[src/rtl/memio_pkg.sv]
// memio_pkg: shared types and constants for the Minisys data-access sequencer
package memio_pkg;
    typedef enum logic [2:0] {IDLE, RAM_ACC, IO_REQ, IO_WAIT, DONE} state_t;
    typedef enum logic [1:0] {MEM_RD, MEM_WR, IO_RD, IO_WR} kind_t;
    localparam logic [21:0] IO_BASE_HI = 22'h3FFFFF;
    localparam logic [31:0] DEF_TO_DATA = 32'hFFFF_FFFF;
    function automatic kind_t pick_kind(input logic mr, input logic mw, input logic ir, input logic iw);
        return iw ? IO_WR : ir ? IO_RD : mw ? MEM_WR : MEM_RD;
    endfunction
endpackage

[src/rtl/memio_if.sv]
// memio_if: CPU request, RAM and I/O port signals of the data-access sequencer
interface memio_if;
    logic        mem_read, mem_write, io_read, io_write;
    logic [31:0] addr, wdata, ram_rdata, io_rdata;
    logic        io_ack, err_clr;
    logic        stall;
    logic [31:0] rdata;
    logic        ram_en, ram_we;
    logic [13:0] ram_addr;
    logic [31:0] ram_wdata;
    logic        io_rd_stb, io_wr_stb;
    logic [9:0]  io_addr;
    logic [31:0] io_wdata;
    logic        timeout_err, proto_err;
    modport master (
        output mem_read, mem_write, io_read, io_write, addr, wdata, ram_rdata, io_rdata, io_ack, err_clr,
        input  stall, rdata, ram_en, ram_we, ram_addr, ram_wdata, io_rd_stb, io_wr_stb, io_addr, io_wdata,
               timeout_err, proto_err
    );
    modport slave (
        input  mem_read, mem_write, io_read, io_write, addr, wdata, ram_rdata, io_rdata, io_ack, err_clr,
        output stall, rdata, ram_en, ram_we, ram_addr, ram_wdata, io_rd_stb, io_wr_stb, io_addr, io_wdata,
               timeout_err, proto_err
    );
endinterface

[src/rtl/memio_wait_cnt.sv]
// memio_wait_cnt: 8-bit clear/enable wait counter with terminal-count compare
module memio_wait_cnt (
    input  logic       clock,
    input  logic       reset,
    input  logic       clr,
    input  logic       en,
    input  logic [7:0] term,
    output logic [7:0] cnt,
    output logic       tc
);
    always_ff @(posedge clock)
        if (reset || clr) cnt <= '0;
        else if (en) cnt <= cnt + 8'd1;
    assign tc = cnt == term;
endmodule

[src/rtl/memio_seq.sv]
// memio_seq: multi-cycle sequencer for data RAM and memory-mapped I/O accesses,
// stalling the CPU until the access completes, aborts on I/O timeout.
module memio_seq
    import memio_pkg::*;
#(
    parameter int          RAM_LAT    = 1,
    parameter int          IO_TIMEOUT = 255,
    parameter logic [31:0] TO_DATA    = DEF_TO_DATA
) (
    input logic    clock,
    input logic    reset,
    memio_if.slave bus
);
    state_t      state, state_n;
    kind_t       kind, kind_in;
    logic        req, multi, tc, ack, to_set, waiting;
    logic [7:0]  cnt, term;
    logic [31:0] rdata_q, wdata_q;
    logic [13:0] ram_addr_q;
    logic [9:0]  io_addr_q;
    logic        timeout_q, proto_q, ram_en, ram_we, rd_stb, wr_stb;
    assign req     = bus.mem_read | bus.mem_write | bus.io_read | bus.io_write;
    assign multi   = $countones({bus.mem_read, bus.mem_write, bus.io_read, bus.io_write}) > 1;
    assign kind_in = pick_kind(bus.mem_read, bus.mem_write, bus.io_read, bus.io_write);
    assign ack     = bus.io_ack;
    assign waiting = state == RAM_ACC || state == IO_WAIT;
    assign term    = state == RAM_ACC ? 8'(RAM_LAT - 1) : 8'(IO_TIMEOUT - 1);
    assign to_set  = state == IO_WAIT && tc && !ack;
    memio_wait_cnt u_cnt (
        .clock(clock), .reset(reset), .clr(!waiting), .en(waiting), .term(term), .cnt(cnt), .tc(tc)
    );
    always_comb begin
        state_n = state;
        ram_en  = 1'b0;
        ram_we  = 1'b0;
        rd_stb  = 1'b0;
        wr_stb  = 1'b0;
        unique case (state)
            IDLE:    state_n = !req ? IDLE : (kind_in == IO_RD || kind_in == IO_WR) ? IO_REQ : RAM_ACC;
            RAM_ACC: begin
                ram_en  = cnt == 8'd0;
                ram_we  = cnt == 8'd0 && kind == MEM_WR;
                state_n = tc ? DONE : RAM_ACC;
            end
            IO_REQ:  begin
                rd_stb  = kind == IO_RD;
                wr_stb  = kind == IO_WR;
                state_n = ack ? DONE : IO_WAIT;
            end
            IO_WAIT: state_n = (ack || tc) ? DONE : IO_WAIT;
            DONE:    state_n = IDLE;
            default: state_n = IDLE;
        endcase
    end
    always_ff @(posedge clock)
        if (reset) begin
            state      <= IDLE;
            kind       <= MEM_RD;
            rdata_q    <= '0;
            wdata_q    <= '0;
            ram_addr_q <= '0;
            io_addr_q  <= '0;
            timeout_q  <= 1'b0;
            proto_q    <= 1'b0;
        end else begin
            state <= state_n;
            if (state == IDLE && req) begin
                kind       <= kind_in;
                ram_addr_q <= bus.addr[15:2];
                io_addr_q  <= bus.addr[9:0];
                wdata_q    <= bus.wdata;
            end
            if (state == RAM_ACC && tc && kind == MEM_RD) rdata_q <= bus.ram_rdata;
            if ((state == IO_REQ || state == IO_WAIT) && kind == IO_RD)
                rdata_q <= ack ? bus.io_rdata : to_set ? TO_DATA : rdata_q;
            // a new error event in the same cycle as err_clr must survive
            timeout_q <= to_set | (timeout_q & ~bus.err_clr);
            proto_q   <= (state == IDLE && multi) | (proto_q & ~bus.err_clr);
        end
    assign bus.stall       = (state == IDLE && req) || state == RAM_ACC || state == IO_REQ || state == IO_WAIT;
    assign bus.rdata       = rdata_q;
    assign bus.ram_en      = ram_en;
    assign bus.ram_we      = ram_we;
    assign bus.ram_addr    = ram_addr_q;
    assign bus.ram_wdata   = wdata_q;
    assign bus.io_rd_stb   = rd_stb;
    assign bus.io_wr_stb   = wr_stb;
    assign bus.io_addr     = io_addr_q;
    assign bus.io_wdata    = wdata_q;
    assign bus.timeout_err = timeout_q;
    assign bus.proto_err   = proto_q;
endmodule

[src/flat_wrapper.sv]
// flat-port wrapper written by rule: the top's interface ports become plain ports
module memio_seq_flat import memio_pkg::*;
#(
    parameter int          RAM_LAT    = 1,
    parameter int          IO_TIMEOUT = 255,
    parameter logic [31:0] TO_DATA    = DEF_TO_DATA
)
  (clock, reset, bus_mem_read, bus_mem_write, bus_io_read, bus_io_write, bus_addr, bus_wdata, bus_ram_rdata, bus_io_rdata, bus_io_ack, bus_err_clr, bus_stall, bus_rdata, bus_ram_en, bus_ram_we, bus_ram_addr, bus_ram_wdata, bus_io_rd_stb, bus_io_wr_stb, bus_io_addr, bus_io_wdata, bus_timeout_err, bus_proto_err);
  memio_if bus_i ();
  input logic clock;
  input logic reset;
  input wire logic [$bits(bus_i.mem_read)-1:0] bus_mem_read;
  input wire logic [$bits(bus_i.mem_write)-1:0] bus_mem_write;
  input wire logic [$bits(bus_i.io_read)-1:0] bus_io_read;
  input wire logic [$bits(bus_i.io_write)-1:0] bus_io_write;
  input wire logic [$bits(bus_i.addr)-1:0] bus_addr;
  input wire logic [$bits(bus_i.wdata)-1:0] bus_wdata;
  input wire logic [$bits(bus_i.ram_rdata)-1:0] bus_ram_rdata;
  input wire logic [$bits(bus_i.io_rdata)-1:0] bus_io_rdata;
  input wire logic [$bits(bus_i.io_ack)-1:0] bus_io_ack;
  input wire logic [$bits(bus_i.err_clr)-1:0] bus_err_clr;
  output wire logic [$bits(bus_i.stall)-1:0] bus_stall;
  output wire logic [$bits(bus_i.rdata)-1:0] bus_rdata;
  output wire logic [$bits(bus_i.ram_en)-1:0] bus_ram_en;
  output wire logic [$bits(bus_i.ram_we)-1:0] bus_ram_we;
  output wire logic [$bits(bus_i.ram_addr)-1:0] bus_ram_addr;
  output wire logic [$bits(bus_i.ram_wdata)-1:0] bus_ram_wdata;
  output wire logic [$bits(bus_i.io_rd_stb)-1:0] bus_io_rd_stb;
  output wire logic [$bits(bus_i.io_wr_stb)-1:0] bus_io_wr_stb;
  output wire logic [$bits(bus_i.io_addr)-1:0] bus_io_addr;
  output wire logic [$bits(bus_i.io_wdata)-1:0] bus_io_wdata;
  output wire logic [$bits(bus_i.timeout_err)-1:0] bus_timeout_err;
  output wire logic [$bits(bus_i.proto_err)-1:0] bus_proto_err;
  assign bus_i.mem_read = bus_mem_read;
  assign bus_i.mem_write = bus_mem_write;
  assign bus_i.io_read = bus_io_read;
  assign bus_i.io_write = bus_io_write;
  assign bus_i.addr = bus_addr;
  assign bus_i.wdata = bus_wdata;
  assign bus_i.ram_rdata = bus_ram_rdata;
  assign bus_i.io_rdata = bus_io_rdata;
  assign bus_i.io_ack = bus_io_ack;
  assign bus_i.err_clr = bus_err_clr;
  assign bus_stall = bus_i.stall;
  assign bus_rdata = bus_i.rdata;
  assign bus_ram_en = bus_i.ram_en;
  assign bus_ram_we = bus_i.ram_we;
  assign bus_ram_addr = bus_i.ram_addr;
  assign bus_ram_wdata = bus_i.ram_wdata;
  assign bus_io_rd_stb = bus_i.io_rd_stb;
  assign bus_io_wr_stb = bus_i.io_wr_stb;
  assign bus_io_addr = bus_i.io_addr;
  assign bus_io_wdata = bus_i.io_wdata;
  assign bus_timeout_err = bus_i.timeout_err;
  assign bus_proto_err = bus_i.proto_err;
  memio_seq #(.RAM_LAT(RAM_LAT), .IO_TIMEOUT(IO_TIMEOUT), .TO_DATA(TO_DATA)) u_core (.clock(clock), .reset(reset), .bus(bus_i));
endmodule
[config.mk]
export PLATFORM = asap7
export DESIGN_NAME = memio_seq_flat
export DESIGN_NICKNAME = d
export VERILOG_FILES = /design/src/rtl/memio_pkg.sv /design/src/rtl/memio_if.sv /design/src/rtl/memio_wait_cnt.sv /design/src/rtl/memio_seq.sv /design/src/flat_wrapper.sv
export SDC_FILE = /design/constraint.sdc
export NUM_CORES = 1
export LEC_CHECK = 0
export BUFFER_PORTS_ARGS = -buffer_cell BUFx2_ASAP7_75t_R
export CAP_MARGIN = 20
export CORE_AREA = 1 1 11.7 17.2
export CORNER = BC
export CTS_CLUSTER_SIZE = 8
export DETAILED_ROUTE_END_ITERATION = 8
export DIE_AREA = 0 0 12.7 18.2
export GPL_ROUTABILITY_DRIVEN = 0
export GPL_TIMING_DRIVEN = 0
export PLACE_DENSITY = 0.76
export SETUP_SLACK_MARGIN = 15.0
export SLEW_MARGIN = 20
export SYNTH_ARGS = -nofsm -noshare
export SYNTH_HDL_FRONTEND = slang
export SYNTH_HIERARCHICAL = 1
export SYNTH_MINIMUM_KEEP_SIZE = 0
export SYNTH_SLANG_ARGS = --single-unit
[constraint.sdc]
# times in ps, capacitances in fF
create_clock -name clock -period 755 [get_ports clock]
set_input_delay 37.75 -clock clock [delete_from_list [all_inputs] [get_ports clock]]
set_output_delay 37.75 -clock clock [all_outputs]
set_load 0.5 [all_outputs]
[asap7_excerpts/config.mk]
# Some lines of asap7/config.mk
# The design's config.mk overrides what is set with ?=.
export DONT_USE_CELLS          = *x1p*_ASAP7* *xp*_ASAP7*
export DONT_USE_CELLS          += SDF* ICG*
export IO_PLACER_H             ?= M4
export IO_PLACER_V             ?= M5
export PLACE_DENSITY ?= 0.60
export MIN_ROUTING_LAYER       ?= M2
export MIN_CLK_ROUTING_LAYER   ?= M4
export MAX_ROUTING_LAYER       ?= M7
[asap7_excerpts/tech.lef]
# Some lines of asap7/lef/asap7_tech_1x_201209.lef
LAYER M1
  TYPE ROUTING ;
  DIRECTION VERTICAL ;
  PITCH 0.036 ;
  WIDTH 0.018 ;
END M1
LAYER M2
  TYPE ROUTING ;
  DIRECTION HORIZONTAL ;
  WIDTH 0.018 ;
  PITCH 0.045 0.036 ;
END M2
LAYER M3
  TYPE ROUTING ;
  DIRECTION VERTICAL ;
  PITCH 0.036 ;
  WIDTH 0.018 ;
END M3
LAYER M4
  TYPE ROUTING ;
  DIRECTION HORIZONTAL ;
  PITCH 0.048 ;
  WIDTH 0.024 ;
END M4
LAYER M5
  TYPE ROUTING ;
  DIRECTION VERTICAL ;
  PITCH 0.048 ;
  WIDTH 0.024 ;
END M5
LAYER M6
  TYPE ROUTING ;
  DIRECTION HORIZONTAL ;
  PITCH 0.064 ;
  WIDTH 0.032 ;
END M6
LAYER M7
  TYPE ROUTING ;
  DIRECTION VERTICAL ;
  PITCH 0.064 ;
  WIDTH 0.032 ;
  TYPE ROUTING ;
  DIRECTION VERTICAL ;
END M7
# Some lines of asap7/lef/asap7sc7p5t_28_R_1x_220121a.lef
SITE asap7sc7p5t
  CLASS CORE ;
  SIZE 0.054 BY 0.270 ;
END asap7sc7p5t
[asap7_excerpts/setRC.tcl]
# Some lines of asap7/setRC.tcl
# Resistance in kohm and capacitance in fF, per um of wire. Final timing uses extracted values instead.
set_layer_rc -layer M2 -resistance 4.62311E-02 -capacitance 1.84542E-01
set_layer_rc -layer M3 -resistance 3.63251E-02 -capacitance 1.53955E-01
set_layer_rc -layer M4 -resistance 2.03083E-02 -capacitance 1.89434E-01
set_layer_rc -layer M5 -resistance 1.93005E-02 -capacitance 1.71593E-01
set_layer_rc -layer M6 -resistance 1.18619E-02 -capacitance 1.76146E-01
set_layer_rc -layer M7 -resistance 1.25311E-02 -capacitance 1.47030E-01
set_wire_rc -signal -resistance 3.23151E-02 -capacitance 1.73323E-01
set_wire_rc -clock -resistance 5.13971E-02 -capacitance 1.44549E-01
[asap7_excerpts/cells.lib]
/* Parts of the Liberty data used for synthesis and timing (excerpt, values as in the source).
   Cells: for some kinds of gate, the type with the most instances after synthesis. Some cells of
   the worst setup path after synthesis are included. Delay tables are given for some arcs of that
   path, cut to the rows and columns near its slews and loads. The other tables are samples, cut to
   their first index points. All files have the units and conditions of the first. Everything else
   is left out. */
/* asap7/lib/NLDM/asap7sc7p5t_AO_RVT_FF_nldm_211120.lib.gz */
library (asap7sc7p5t_AO_RVT_FF_nldm_211120) {
  delay_model : table_lookup;
  capacitive_load_unit (1,ff);
  leakage_power_unit : "1pW";
  time_unit : "1ps";
  voltage_unit : "1V";
  input_threshold_pct_fall : 50;
  input_threshold_pct_rise : 50;
  nom_temperature : 0;
  nom_voltage : 0.77;
  output_threshold_pct_fall : 50;
  output_threshold_pct_rise : 50;
  slew_lower_threshold_pct_fall : 10;
  slew_lower_threshold_pct_rise : 10;
  slew_upper_threshold_pct_fall : 90;
  slew_upper_threshold_pct_rise : 90;
  operating_conditions (PVT_0P77V_0C) {
    process : 1;
    temperature : 0;
    voltage : 0.77;
  }
  lu_table_template (delay_template_7x7_x1) {
    variable_1 : input_net_transition;
    variable_2 : total_output_net_capacitance;
  }
  cell (AOI21x1_ASAP7_75t_R) {
    area : 0.11664;
    pin (Y) {
      direction : output;
      function : "(!A1 * !B) + (!A2 * !B)";
      timing () {
        related_pin : "A2";
        timing_sense : negative_unate;
        timing_type : combinational;
        cell_rise (delay_template_7x7_x1) {
          index_1 ("10, 20, 40");
          index_2 ("0.36, 0.72");
          values ( \
            "7.76555, 8.77546", \
            "9.39493, 10.5845", \
            "11.7534, 13.1869" \
          );
        }
      }
    }
    pin (A1) {
      direction : input;
      capacitance : 1.23979;
    }
    pin (A2) {
      direction : input;
      capacitance : 1.08977;
    }
    pin (B) {
      direction : input;
      capacitance : 1.24162;
    }
  }
}
/* asap7/lib/NLDM/asap7sc7p5t_INVBUF_RVT_FF_nldm_220122.lib.gz */
library (asap7sc7p5t_INVBUF_RVT_FF_nldm_211120) {
  lu_table_template (delay_template_7x7_x1) {
    variable_1 : input_net_transition;
    variable_2 : total_output_net_capacitance;
  }
  cell (BUFx2_ASAP7_75t_R) {
    area : 0.0729;
    leakage_power () {
      value : 86.9786;
    }
    pin (Y) {
      direction : output;
      function : "A";
    }
    pin (A) {
      direction : input;
      capacitance : 0.577042;
    }
  }
  cell (BUFx6f_ASAP7_75t_R) {
    area : 0.1458;
    pin (Y) {
      direction : output;
      function : "A";
      timing () {
        related_pin : "A";
        timing_sense : positive_unate;
        timing_type : combinational;
        cell_fall (delay_template_7x7_x1) {
          index_1 ("20, 40, 80");
          index_2 ("2.88, 5.76");
          values ( \
            "16.4406, 18.0847", \
            "20.8547, 22.59", \
            "27.0463, 28.9333" \
          );
        }
      }
    }
    pin (A) {
      direction : input;
      capacitance : 1.33316;
    }
  }
  cell (INVx1_ASAP7_75t_R) {
    area : 0.04374;
    leakage_power () {
      value : 32.6162;
    }
    pin (Y) {
      direction : output;
      function : "!A";
      timing () {
        related_pin : "A";
        timing_sense : negative_unate;
        timing_type : combinational;
        cell_fall (delay_template_7x7_x1) {
          index_1 ("5, 10, 20, 40");
          index_2 ("1.44, 2.88, 5.76");
          values ( \
            "6.37879, 9.72935, 16.3992", \
            "7.93671, 11.3697, 17.9746", \
            "10.1602, 14.3589, 21.2492", \
            "13.0167, 18.6943, 27.2499" \
          );
        }
      }
    }
    pin (A) {
      direction : input;
      capacitance : 0.683716;
    }
  }
}
/* asap7/lib/NLDM/asap7sc7p5t_SIMPLE_RVT_FF_nldm_211120.lib.gz */
library (asap7sc7p5t_SIMPLE_RVT_FF_nldm_250407) {
  lu_table_template (delay_template_7x7) {
    variable_1 : input_net_transition;
    variable_2 : total_output_net_capacitance;
  }
  cell (AND4x1_ASAP7_75t_R) {
    area : 0.10206;
    pin (Y) {
      direction : output;
      function : "(A * B * C * D)";
      timing () {
        related_pin : "C";
        timing_sense : positive_unate;
        timing_type : combinational;
        cell_rise (delay_template_7x7) {
          index_1 ("5, 10");
          index_2 ("0.72, 1.44, 2.88");
          values ( \
            "21.228, 24.1138, 28.9572", \
            "21.9798, 24.868, 29.7015" \
          );
        }
      }
    }
    pin (A) {
      direction : input;
      capacitance : 0.65759;
    }
    pin (B) {
      direction : input;
      capacitance : 0.613859;
    }
    pin (C) {
      direction : input;
      capacitance : 0.612111;
    }
    pin (D) {
      direction : input;
      capacitance : 0.630056;
    }
  }
  cell (OR5x2_ASAP7_75t_R) {
    area : 0.13122;
    pin (Y) {
      direction : output;
      function : "(A) + (B) + (C) + (D) + (E)";
      timing () {
        related_pin : "D";
        timing_sense : positive_unate;
        timing_type : combinational;
        cell_fall (delay_template_7x7) {
          index_1 ("5, 10, 20, 40");
          index_2 ("1.44, 2.88, 5.76");
          values ( \
            "38.2493, 41.8327, 47.5562", \
            "39.2155, 42.8022, 48.5231", \
            "40.8658, 44.4456, 50.171", \
            "43.7993, 47.3673, 53.0912" \
          );
        }
      }
    }
    pin (A) {
      direction : input;
      capacitance : 0.567263;
    }
    pin (B) {
      direction : input;
      capacitance : 0.522543;
    }
    pin (C) {
      direction : input;
      capacitance : 0.520554;
    }
    pin (D) {
      direction : input;
      capacitance : 0.52043;
    }
    pin (E) {
      direction : input;
      capacitance : 0.562403;
    }
  }
}
/* asap7/lib/NLDM/asap7sc7p5t_SEQ_RVT_FF_nldm_220123.lib */
library (asap7sc7p5t_SEQ_RVT_FF_nldm_220123) {
  power_lut_template (passive_power_template_7x1) {
    variable_1 : input_transition_time;
  }
  cell (DFFHQNx1_ASAP7_75t_R) {
    area : 0.2916;
    leakage_power () {
      value : 150.698;
    }
    pin (QN) {
      direction : output;
      function : "IQN";
    }
    pin (CLK) {
      direction : input;
      capacitance : 0.52201;
      internal_power () {
        when : "(!D * !QN)";
        fall_power (passive_power_template_7x1) {
          index_1 ("5, 10");
          values ( \
            "0.729938, 0.724046" \
          );
        }
      }
    }
    pin (D) {
      direction : input;
      capacitance : 0.62135;
    }
    ff (IQN,IQNN) {
      clocked_on : "CLK";
      next_state : "!D";
    }
  }
}
# The excerpt's cells in the synthesized netlist

Cells by type:

| cell type        | number | total area (µm²) |
|---|---|---|
| INVx1            | 163    | 7.130 |
| DFFHQNx1         | 95     | 27.702 |
| BUFx2            | 85     | 6.196 |
| AOI21x1          | 33     | 3.849 |
| BUFx6f           | 6      | 0.875 |
| AND4x1           | 3      | 0.306 |
| OR5x2            | 1      | 0.131 |
| other types (27) | 269    | 29.554 |
| total            | 655    | 75.743 |

# Cell delays on the worst setup path before layout

OpenSTA, ideal clock, no wires.

Kind: register to register
Clock arrival at the launching flip-flop: 0.0 ps

Arc by arc:

| cell type | arc     | edges      | input slew (ps) | output load (fF) | cell delay (ps) |
|---|---|---|---|---|---|
| DFFHQNx1  | CLK->QN | rise->rise | 0.0             | 3.13             | 41.8 |
| INVx1     | A->Y    | rise->fall | 27.3            | 3.90             | 18.6 |
| OR3x1     | A->Y    | fall->fall | 24.4            | 8.96             | 45.0 |
| XOR2x2    | B->Y    | fall->rise | 47.8            | 0.61             | 32.5 |
| AND4x1    | C->Y    | rise->rise | 7.4             | 1.08             | 23.0 |
| AND5x2    | A->Y    | rise->rise | 12.6            | 1.64             | 24.4 |
| INVx1     | A->Y    | rise->fall | 12.8            | 1.65             | 9.1 |
| OR5x2     | D->Y    | fall->fall | 11.2            | 5.13             | 47.5 |
| BUFx6f    | A->Y    | fall->fall | 24.0            | 5.70             | 19.0 |
| AO221x1   | B1->Y   | fall->fall | 8.8             | 1.09             | 21.2 |
| AOI21x1   | A2->Y   | fall->rise | 10.6            | 0.62             | 8.6 |

Data arrival time: 290.6 ps
Data required time: 741.1 ps
Slack: 450.5 ps

==> run_summary.xml <==
<?xml version="1.0" encoding="UTF-8"?>
<metrics>
  <group name="critical_path">
    <metric name="cp.arrival" unit="ps">364</metric>
    <metric name="cp_num_buf_inv" unit="">3</metric>
    <metric name="worst_path_largest_cell_delay" unit="ps">50</metric>
    <metric name="worstSetupPathType" unit="">flop to flop</metric>
    <metric name="endpoint_of_the_worst_register_to_register_path" unit="">u_core/bus.rdata[11]</metric>
    <metric name="worstSetupStartpointType" unit="">flop</metric>
    <metric name="critical_path.cell_chain" unit="">INVx1 &gt; OR3x1 &gt; XOR2x2 &gt; AND4x1 &gt; AND5x2 &gt; INVx1 &gt; OR5x2 &gt; BUFx6f &gt; AO221x1 &gt; AOI21x1</metric>
    <metric name="cp.required" unit="ps">792</metric>
    <metric name="critical_path.most_common_cell" unit="">INVx1</metric>
    <metric name="end_kind" unit="">flop</metric>
    <metric name="critical-path-top-delay-family" unit="">simple AND/OR/NAND/NOR gates</metric>
    <metric name="cp_slowest_cell" unit="">DFFHQNx1</metric>
    <metric name="rr_worst_depth" unit="">10</metric>
    <metric name="timing.critical_path.fanout_max" unit="">10</metric>
    <metric name="reg2reg_setup_slack" unit="ps">429</metric>
    <metric name="start_of_the_worst_register_to_register_path" unit="">u_core/state[2]</metric>
  </group>
  <group name="synthesis">
    <metric name="async_flop_share" unit="">0</metric>
    <metric name="yosys_warnings" unit="">34</metric>
    <metric name="synth_cell_type_count" unit="">34</metric>
    <metric name="synth.top_cell.area_share" unit="">0.366</metric>
    <metric name="flip_flop_and_latch_count_after_synthesis" unit="">95</metric>
    <metric name="synthTopCellsByCount" unit="">163 x INVx1, 95 x DFFHQNx1, 85 x BUFx2, 54 x OA211x2, 52 x AO21x1</metric>
    <metric name="top_area_cells_in_the_synthesized_netlist" unit="">DFFHQNx1 37%, INVx1 9.4%, OA211x2 8.3%</metric>
    <metric name="synthesis.area_per_instance" unit="um2">0.116</metric>
    <metric name="synth.largest_area_cell" unit="">DFFHQNx1</metric>
    <metric name="synth.most_common_cell" unit="">INVx1</metric>
    <metric name="netlist_area" unit="um2">75.7</metric>
    <metric name="synthCells" unit="">655</metric>
    <metric name="mappedNetlistNets" unit="">791</metric>
    <metric name="synth.yosys.seq_area_share" unit="">0.366</metric>
    <metric name="synth_ff_type" unit="">DFFHQNx1</metric>
  </group>
  <group name="clock_tree">
    <metric name="cts-hold-fix-buffers" unit="">0</metric>
    <metric name="numClockSinks" unit="">95</metric>
    <metric name="tritoncts" unit="">built</metric>
    <metric name="cts_repair_resize_count" unit="">0</metric>
    <metric name="clock-root-buffer" unit="">BUFx4</metric>
    <metric name="clk-insertion-delay-late" unit="ps">49</metric>
    <metric name="postCtsSetupBuffers" unit="">0</metric>
    <metric name="cts_made_buffers" unit="">9</metric>
    <metric name="cts_htree_levels" unit="">3</metric>
    <metric name="clk_pin_slew_worst_paths" unit="ps">25</metric>
    <metric name="cts-root-to-sink-buffers" unit="">2</metric>
  </group>
  <group name="placement">
    <metric name="dpl.cell_count" unit="">1019</metric>
    <metric name="port_buffers" unit="">246</metric>
    <metric name="detailedPlacementHpwl" unit="um">1570</metric>
  </group>
  <group name="floorplan">
    <metric name="starting_density" unit="">0.447</metric>
    <metric name="die_area" unit="um2">231</metric>
    <metric name="ios" unit="">263</metric>
    <metric name="chipHeight" unit="um">18.2</metric>
    <metric name="chipWidth" unit="um">12.7</metric>
    <metric name="core_region_area" unit="um2">169</metric>
    <metric name="rows" unit="">59</metric>
  </group>
  <group name="sta">
    <metric name="final_max_tran_viols" unit="">0</metric>
    <metric name="timing.final.hold_violations" unit="">0</metric>
    <metric name="fin_crit_sh" unit="">0.432</metric>
    <metric name="final.min_clock_period" unit="ps">326</metric>
    <metric name="tightest_slew" unit="ps">61.2</metric>
    <metric name="setup_violations" unit="">0</metric>
    <metric name="achievable-frequency" unit="MHz">3060</metric>
    <metric name="timing.clock.skew" unit="ps">3.04</metric>
    <metric name="slew_headroom" unit="">0.809</metric>
    <metric name="finalSetupTns" unit="ps">0</metric>
    <metric name="grt_setup_unrepaired" unit="">no</metric>
  </group>
  <group name="routing">
    <metric name="wl" unit="um">1920</metric>
    <metric name="post-route-drc-count" unit="">0</metric>
    <metric name="drtIter0Drc" unit="">207</metric>
    <metric name="wire_per_inst" unit="um">1.86</metric>
    <metric name="dr_wl_m4" unit="um">254</metric>
    <metric name="vias" unit="">6589</metric>
    <metric name="first_pass_iters" unit="">4</metric>
    <metric name="drtAntennaViolNets" unit="">0</metric>
    <metric name="m2_length" unit="um">679</metric>
    <metric name="drt-vias-per-instance" unit="">6.37</metric>
    <metric name="m3_length" unit="um">888</metric>
  </group>
  <group name="grt">
    <metric name="first_pass_grt_wire_length" unit="um">2970</metric>
    <metric name="grt-ovfl-total" unit="">0</metric>
    <metric name="grt_pass1_vias" unit="">6422</metric>
    <metric name="grt.total_usage" unit="">0.0976</metric>
    <metric name="largest_net_degree_at_the_start_of_global_routing" unit="">18</metric>
  </group>
  <group name="flow_run">
    <metric name="cap_violations" unit="">0</metric>
  </group>
  <group name="min_path">
    <metric name="holdCritStartpoint" unit="">bus_wdata[29]</metric>
    <metric name="min_to" unit="">u_core/bus.io_wdata[29]</metric>
    <metric name="timing.hold.worst_path_depth" unit="">2</metric>
    <metric name="timing.hold.worst.class" unit="">input pin to flop</metric>
  </group>
  <group name="final_layout">
    <metric name="final_layout_size_suffix_gt1_frac" unit="">0.477</metric>
    <metric name="flow.area_growth_from_synthesis" unit="%">31.5</metric>
    <metric name="final_nets" unit="">1048</metric>
    <metric name="final_cell_count_no_fill" unit="">1035</metric>
    <metric name="fillerInstances" unit="">997</metric>
    <metric name="number_of_diodes_added_for_antenna_fixing" unit="">0</metric>
    <metric name="postLayoutCoreUtil" unit="">0.588</metric>
  </group>
  <group name="pwr">
    <metric name="cellPowerDensity" unit="nW/um2">5830</metric>
    <metric name="ir_drop" unit="V">0.00178</metric>
    <metric name="p_leak" unit="nW">58.3</metric>
  </group>
  <group name="outcome">
    <metric name="run_status" unit="">finished clean</metric>
  </group>
</metrics>
-- layer usage --
| metal | share of wire | GRT usage | up-vias |
|---|---|---|---|
| M7 | 0 | 0 | - |
| M6 | 0 | 0 | 0 |
| M3 | 0.46 | 0.193 | 449 |
| M5 | 0.053 | 0.0356 | 0 |
| M1 | - | - | 2700 |
| M4 | 0.13 | 0.0593 | 102 |
| M2 | 0.35 | 0.191 | 3338 |
-- placed cells by master (no fill, tap or decap), types with 2 or more instances in the layout --
master | netlist | routed
BUFx3 | 5 | 5
XOR2x2 | 8 | 8
AND4x1 | 3 | 3
OR5x1 | 3 | 3
OR3x1 | 39 | 39
OA211x2 | 54 | 54
AND3x1 | 6 | 6
BUFx24 | 0 | 2
AND5x1 | 33 | 33
AOI21x1 | 33 | 33
OA21x2 | 6 | 6
NOR2x1 | 5 | 5
AND2x2 | 3 | 3
OR4x1 | 4 | 4
OR4x2 | 2 | 2
INVx1 | 163 | 163
BUFx6f | 6 | 6
INVx3 | 1 | 2
DFFHQNx1 | 95 | 95
BUFx2 | 85 | 331
NAND2x1 | 3 | 3
OAI21x1 | 3 | 3
INVx6 | 0 | 2
AO221x1 | 32 | 32
AO21x1 | 52 | 52
BUFx4 | 0 | 9
-- power breakdown --
group,total [mW],switching [mW],internal [mW]
clock network,0.151,0.0735,0.0777
logic,0.199,0.0861,0.113
registers,0.231,0.00819,0.223
total,0.581,0.168,0.413
-- worst max-delay path by stage --
| stage | from | to | slack [ps] | cells after the start |
|---|---|---|---|---|
| global route | u_core/state[2] | u_core/bus.rdata[11] | 416 | 10 |
| CTS | u_core/state[2] | u_core/bus.rdata[11] | 430 | 10 |
| detailed placement | u_core/state[2] | u_core/bus.rdata[15] | 433 | 10 |
| floorplan | u_core/state[2] | u_core/bus.rdata[0] | 451 | 10 |
| finish | u_core/state[2] | u_core/bus.rdata[11] | 429 | 10 |
| global placement | u_core/state[2] | u_core/bus.rdata[17] | 433 | 10 |
-- state kept, by name (all words and copies together), names as in the netlist --
name / count
u_core/bus.io_wdata: 32
u_core/bus.rdata: 32
u_core/bus.ram_addr: 14
u_core/u_cnt/cnt: 8
u_core/state: 3
u_core/bus.io_addr: 2
u_core/kind: 2
u_core/bus.proto_err: 1
u_core/bus.timeout_err: 1
-- stage by stage --
step | worst slack (ps) | hold slack, ps | power, mW | instance area [um2]
after floorplan | 451 | 43.7 | 0.370 | 75.7
after global placement | 433 | 44.7 | 0.437 | 97.1
after detailed placement | 433 | 44.6 | 0.437 | 97.1
after CTS | 430 | 3.75 | 0.584 | 99.6
after global routing | 416 | 1.41 | 0.599 | 99.6
final | 429 | 4.76 | 0.581 | 99.6
-- final cells by class --
class / count / area [um2] / share of cell area
Timing Repair Buffer: 246 / 17.9 / 0.180
Buffer: 96 / 7.51 / 0.0754
Tap cell: 118 / 3.44 / 0.0345
Sequential cell: 95 / 27.7 / 0.278
Clock inverter: 4 / 0.452 / 0.00454
Multi-Input combinational cell: 299 / 33.3 / 0.334
Tie cell: 1 / 0.0437 / 0.000439
Clock buffer: 12 / 2.03 / 0.0203
Inverter: 164 / 7.20 / 0.0723
-- cell families after synthesis --
| logic type | count (synthesis) | synth area share |
|---|---|---|
| buf+inv | 260 | 0.194 |
| compound gates | 182 | 0.272 |
| simple gates | 105 | 0.142 |
| flops | 95 | 0.366 |
| xor+xnor | 11 | 0.0237 |
| fa+ha+maj | 1 | 0.00173 |
| other cells | 1 | 0.000577 |
(Power assumes the default switching activity.)
